$ cat src/rtl/rocketcpu_dbg_pkg.sv
// Shared constants and types for the host debug bridge: opcodes, status bytes, FSM states.
package rocketcpu_dbg_pkg;

  localparam logic [7:0] OP_WRITE = 8'h01;
  localparam logic [7:0] OP_READ  = 8'h02;
  localparam logic [7:0] ST_OK    = 8'hA5;
  localparam logic [7:0] ST_ERR   = 8'hEE;

  localparam int unsigned RESP_BYTES = 5;
  localparam int unsigned RESP_W     = 8 * RESP_BYTES;

  typedef enum logic [2:0] {
    S_IDLE,
    S_ADDR,
    S_WDATA,
    S_BUS,
    S_RESP
  } state_e;

endpackage

$ cat src/rtl/rocketcpu_dbg_timeout.sv
// Clearable saturating cycle counter; tc_o flags that the current cycle is the last one allowed.
module rocketcpu_dbg_timeout #(
  parameter int unsigned TIMEOUT = 255
) (
  input  logic clk_i,
  input  logic rst_ni,
  input  logic clr_i,
  input  logic en_i,
  output logic tc_o
);

  localparam int unsigned CW = $clog2(TIMEOUT + 1);
  localparam logic [CW-1:0] CNT_MAX  = CW'(TIMEOUT);
  localparam logic [CW-1:0] CNT_LAST = CW'(TIMEOUT - 1);

  logic [CW-1:0] cnt_q, cnt_d;
  logic          tc_q;

  always_comb begin
    cnt_d = cnt_q;
    if (clr_i) begin
      cnt_d = '0;
    end else if (en_i && (cnt_q != CNT_MAX)) begin
      cnt_d = cnt_q + CW'(1);
    end
  end

  // tc_q tracks cnt_q >= TIMEOUT-1, so the abort lands after exactly TIMEOUT cycles
  always_ff @(posedge clk_i or negedge rst_ni) begin
    if (!rst_ni) begin
      cnt_q <= '0;
      tc_q  <= 1'b0;
    end else begin
      cnt_q <= cnt_d;
      tc_q  <= (cnt_d >= CNT_LAST);
    end
  end

  assign tc_o = tc_q;

endmodule

$ cat src/rtl/rocketcpu_dbg_bridge.sv
// Host byte-stream to single-beat Wishbone initiator: decodes a command frame,
// runs one bus cycle, and streams back a status/readback response.
module rocketcpu_dbg_bridge
  import rocketcpu_dbg_pkg::*;
#(
  parameter int unsigned TIMEOUT = 255
) (
  input  logic        i_wb_clk,
  input  logic        i_rst_n,
  input  logic [7:0]  i_rx_data,
  input  logic        i_rx_valid,
  output logic        o_rx_ready,
  output logic [7:0]  o_tx_data,
  output logic        o_tx_valid,
  input  logic        i_tx_ready,
  output logic [31:0] o_wb_adr,
  output logic [31:0] o_wb_dat,
  output logic [3:0]  o_wb_sel,
  output logic        o_wb_we,
  output logic        o_wb_cyc,
  input  logic [31:0] i_wb_rdt,
  input  logic        i_wb_ack,
  output logic        o_busy
);

  state_e            state_q;
  logic [1:0]        idx_q;
  logic              we_q;
  logic [31:0]       adr_q;
  logic [31:0]       dat_q;
  logic              cyc_q;
  logic [RESP_W-1:0] resp_q;
  logic [2:0]        rem_q;
  logic              tx_valid_q;
  logic              rx_ready_q;
  logic              busy_q;
  logic              tmo;

  logic rx_fire;
  assign rx_fire = i_rx_valid && rx_ready_q;

  rocketcpu_dbg_timeout #(
    .TIMEOUT (TIMEOUT)
  ) u_timeout (
    .clk_i  (i_wb_clk),
    .rst_ni (i_rst_n),
    .clr_i  (state_q != S_BUS),
    .en_i   ((state_q == S_BUS) && !i_wb_ack),
    .tc_o   (tmo)
  );

  always_ff @(posedge i_wb_clk or negedge i_rst_n) begin
    if (!i_rst_n) begin
      state_q    <= S_IDLE;
      idx_q      <= 2'd0;
      we_q       <= 1'b0;
      adr_q      <= 32'd0;
      dat_q      <= 32'd0;
      cyc_q      <= 1'b0;
      resp_q     <= '0;
      rem_q      <= 3'd0;
      tx_valid_q <= 1'b0;
      rx_ready_q <= 1'b1;
      busy_q     <= 1'b0;
    end else begin
      case (state_q)
        S_IDLE: begin
          if (rx_fire) begin
            busy_q <= 1'b1;
            idx_q  <= 2'd0;
            if ((i_rx_data == OP_WRITE) || (i_rx_data == OP_READ)) begin
              we_q    <= (i_rx_data == OP_WRITE);
              state_q <= S_ADDR;
            end else begin
              resp_q     <= {32'd0, ST_ERR};
              rem_q      <= 3'd1;
              tx_valid_q <= 1'b1;
              rx_ready_q <= 1'b0;
              state_q    <= S_RESP;
            end
          end
        end

        // Fields arrive LSB first, so shift each byte in from the top
        S_ADDR: begin
          if (rx_fire) begin
            adr_q <= {i_rx_data, adr_q[31:8]};
            idx_q <= idx_q + 2'd1;
            if (idx_q == 2'd3) begin
              if (we_q) begin
                state_q <= S_WDATA;
              end else begin
                cyc_q      <= 1'b1;
                rx_ready_q <= 1'b0;
                state_q    <= S_BUS;
              end
            end
          end
        end

        S_WDATA: begin
          if (rx_fire) begin
            dat_q <= {i_rx_data, dat_q[31:8]};
            idx_q <= idx_q + 2'd1;
            if (idx_q == 2'd3) begin
              cyc_q      <= 1'b1;
              rx_ready_q <= 1'b0;
              state_q    <= S_BUS;
            end
          end
        end

        // Ack is checked before the timeout so a last-cycle ack still succeeds
        S_BUS: begin
          if (i_wb_ack) begin
            cyc_q      <= 1'b0;
            tx_valid_q <= 1'b1;
            state_q    <= S_RESP;
            if (we_q) begin
              resp_q <= {32'd0, ST_OK};
              rem_q  <= 3'd1;
            end else begin
              resp_q <= {i_wb_rdt, ST_OK};
              rem_q  <= 3'd5;
            end
          end else if (tmo) begin
            cyc_q      <= 1'b0;
            tx_valid_q <= 1'b1;
            resp_q     <= {32'd0, ST_ERR};
            rem_q      <= 3'd1;
            state_q    <= S_RESP;
          end
        end

        S_RESP: begin
          if (i_tx_ready) begin
            if (rem_q == 3'd1) begin
              tx_valid_q <= 1'b0;
              busy_q     <= 1'b0;
              rx_ready_q <= 1'b1;
              state_q    <= S_IDLE;
            end else begin
              resp_q <= {8'd0, resp_q[RESP_W-1:8]};
              rem_q  <= rem_q - 3'd1;
            end
          end
        end

        default: begin
          state_q <= S_IDLE;
        end
      endcase
    end
  end

  assign o_rx_ready = rx_ready_q;
  assign o_tx_data  = resp_q[7:0];
  assign o_tx_valid = tx_valid_q;
  assign o_wb_adr   = {adr_q[31:2], 2'b00};
  assign o_wb_dat   = dat_q;
  assign o_wb_sel   = 4'hF;
  assign o_wb_we    = we_q;
  assign o_wb_cyc   = cyc_q;
  assign o_busy     = busy_q;

endmodule
$ cat config.mk
export PLATFORM = asap7
export DESIGN_NAME = rocketcpu_dbg_bridge
export DESIGN_NICKNAME = d
export VERILOG_FILES = /design/src/rtl/rocketcpu_dbg_pkg.sv /design/src/rtl/rocketcpu_dbg_timeout.sv /design/src/rtl/rocketcpu_dbg_bridge.sv
export SDC_FILE = /design/constraint.sdc
export NUM_CORES = 1
export LEC_CHECK = 0
export ABC_AREA = 1
export BUFFER_PORTS_ARGS = -buffer_cell BUFx3_ASAP7_75t_R
export CORE_MARGIN = 2
export CORE_UTILIZATION = 30
export CORNER = TC
export CTS_CLUSTER_DIAMETER = 25
export DETAILED_ROUTE_END_ITERATION = 16
export PLACE_DENSITY = 0.59
export SYNTH_ARGS = -nofsm -noshare
export SYNTH_HDL_FRONTEND = slang
export SYNTH_SLANG_ARGS = --single-unit
$ cat constraint.sdc
# times in ps, capacitances in fF
create_clock -name i_wb_clk -period 760 [get_ports i_wb_clk]
set_clock_uncertainty 10 [all_clocks]
set_input_delay 114 -clock i_wb_clk [delete_from_list [all_inputs] [get_ports i_wb_clk]]
set_output_delay 114 -clock i_wb_clk [all_outputs]
set_load 1 [all_outputs]
==> metrics.yaml <==
outcome:
  status: "finished, final reports clean"
critical_path:
  cp.arrival_ps: 543
  cpPeakStageDelay_ps: 107
  cp_slowest_cell: "NAND2x2"
  cp_max_fo: 25
  crit_buf_inv: 2
  crit_type: "flop to flop"
  endpoint_kind: "flop"
  path_cells: "INVx1 > NAND2x2 > AND2x2 > OAI21x1 > NAND2x2 > BUFx6f > NAND2x1 > OAI21x1"
  crit_family: "simple AND/OR/NAND/NOR gates"
  worstSetupStartpointType: "flop"
  critPathRequiredTime_ps: 812
cts:
  cts_hold_buf: 0
  cts_setup_buffers: 0
  numCtsBuffers: 17
  tritoncts: "done"
  cts_resized: 0
  root_buffer: "BUFx4"
  clockBufferDepth: 2
  clock-sinks: 124
  clk_latency_ps: 85
  cts.htree.levels: 4
  clkTransAtPathRegs_ps: 17
synthesis:
  yosys_warnings: 1
  synth_comb_area_leader: "compound AO/OA/AOI/OAI gates"
  synth_xor_area_share_pct: 0.520
  syn_inst: 655
  synthFlopType: "DFFASRHQNx1"
  yosysTopAreaCell: "DFFASRHQNx1"
  ys_seq_area_share_pct: 50.8
  avgSynthCellArea_um2: 0.141
  yosys.area_share.simple_pct: 16.9
  yosys_register_bits: 124
  synth_compound_area_share_pct: 22.2
  synthAdderAreaFrac_pct: 0
  synth_area_leaders: "DFFASRHQNx1, AO21x1, NOR2x1"
  ys_async_sr_fraction_pct: 100
  syn-cell-area_um2: 92.5
  post-synth-top-area-fraction_pct: 50.8
  synth_cell_types: 29
layout:
  diodes: 0
  final_common_cell: "TIEHIx1"
  fin_area_um2: 115
  final_core_util_pct: 38.0
  layout_common_cells: "TIEHIx1, INVx1, DFFASRHQNx1"
  drive_gt1_share_pct: 20.5
  nNetsFinal: 930
  regArea_um2: 47.0
  multi_input_area_um2: 36.6
  fill_cells: 1558
  area_growth_pct: 24.2
pwr:
  comb_power_share_pct: 4.4
  seq_power_share_pct: 41.6
  p_sw_uw: 106
  p_clk_share_pct: 54.0
  p_int_uw: 261
  leakage_uw: 0.102
  power_density_mw_per_mm2: 3200
  switching_share_pct: 28.8
  ir_drop_mv: 1.31
detailed_routing:
  vias: 6029
  m3_length_um: 862
  drc: 0
  finalWirelength_um: 1980
  routedWlPerCell_um: 1.93
  viasPerCell: 5.88
  wl_m2_um: 859
  first_pass_iters: 4
  route.m4.wl_um: 211
  dr.first_iter.drc_count: 98
  ant_nets: 0
floorplan:
  rows: 64
  design.die.area_um2: 465
  initial_core_util_pct: 30.6
  die_x_um: 21.6
  die_h_um: 21.6
  boundaryPins: 126
  core_um2: 302
sta:
  setup-tns-final_ps: 0
  period_share_pct: 64.6
  post-route-min-period_ps: 491
  setup_ws_ps: 269
  hold_violations: 0
  rsz0062_at_grt: "no"
  worst-slew-pin-transition_ps: 211
  fmax_mhz: 2040
  maxSlewViolCount: 0
  whs_ps: 35.8
  slew_headroom_pct: 34.0
  setup_violations: 0
global_routing:
  track_usage_pct: 5.23
  grt_max_degree: 82
  grt_pass1_wl_um: 3100
  grt_pass1_vias: 5604
  grt_overflow_total: 0
placed_design:
  port_buffers: 119
  post-place-ws_ps: 254
  dpl_cell_area_um2: 110
  gp_congestion: 0.534
  hpwl_um: 1460
hold_path:
  hold_path_class: "input port to asynchronous set/reset pin"
job:
  cap_violations: 0
==> area by class of cell <==
type,count,area share (%)
Clock inverter,14,1.56
Inverter,129,4.95
Multi-Input combinational cell,359,31.8
Timing Repair Buffer,124,9.54
Tie cell,130,4.95
Tap cell,128,3.25
Clock buffer,18,2.99
Sequential cell,124,40.9
==> stage by stage <==
step,power [uW],cells
2_1_floorplan,162,783
3_3_place_gp,173,994
3_5_place_dp,173,994
4_1_cts,372,1026
5_1_grt,378,1026
6_report,367,1026
==> final timing paths <==
check,slack (ps),cells after the start,start,end
hold reg to reg,45,1,resp_q[10],resp_q[2]
hold / removal,36,1,i_rst_n,adr_q[3]
max in group asynchronous,534,2,i_rst_n,o_rx_ready
min in group i_wb_clk,36,3,i_wb_rdt[21],resp_q[29]
setup reg to reg,269,8,state_q[2],resp_q[11]
setup / recovery,269,8,state_q[2],resp_q[11]
==> state kept, by name, summed over array words and instances, names as in the netlist <==
| name | flops |
|---|---|
| adr_q | 30 |
| idx_q | 2 |
| o_busy | 1 |
| o_rx_ready | 1 |
| o_tx_valid | 1 |
| o_wb_cyc | 1 |
| o_wb_dat | 32 |
| o_wb_we | 1 |
| rem_q | 3 |
| resp_q | 40 |
| state_q | 3 |
| u_timeout.cnt_q | 8 |
| u_timeout.tc_o | 1 |
==> power groups by stage <==
stage | Combinational, uW | Clock (uW) | Sequential, uW
floorplan | 5.58 | 0 | 157
global placement | 16.0 | 0 | 157
detailed placement | 16.1 | 0 | 157
CTS | 16.1 | 203 | 153
global route | 17.4 | 208 | 153
finish | 16.0 | 198 | 153
==> routing by layer <==
layer / part of all wire (%) / track usage (%) / vias up
M6: 0 / 0 / 0
M5: 2.3 / 1.31 / 0
M4: 11 / 2.52 / 52
M3: 44 / 9.29 / 278
M2: 43 / 12.6 / 3318
M1: - / - / 2381
M7: 0 / 0 / -
==> cells by family (layout without fill, tap and decap cells) <==
logic type | after synthesis | count (layout)
flip-flops | 124 | 124
AO/OA/AOI/OAI | 191 | 191
buffers and inverters | 170 | 285
AND/OR/NAND/NOR | 165 | 165
other | 2 | 130
XOR/XNOR | 3 | 3
==> Yosys cell counts, types with 3 or more instances <==
cell and number:
XOR2x2 3, DFFASRHQNx1 124, AND3x1 6, OAI21x1 51
AOI22x1 28, NOR2x2 5, NAND2x1 40, OR4x1 4
NOR2x1 86, NOR3x1 4, AOI21x1 14, BUFx2 36
INVx1 127, OR3x1 3, BUFx3 4, AND2x2 6
NAND2x2 5, AO21x1 93
Note: power is estimated with default switching activity, not from simulation.
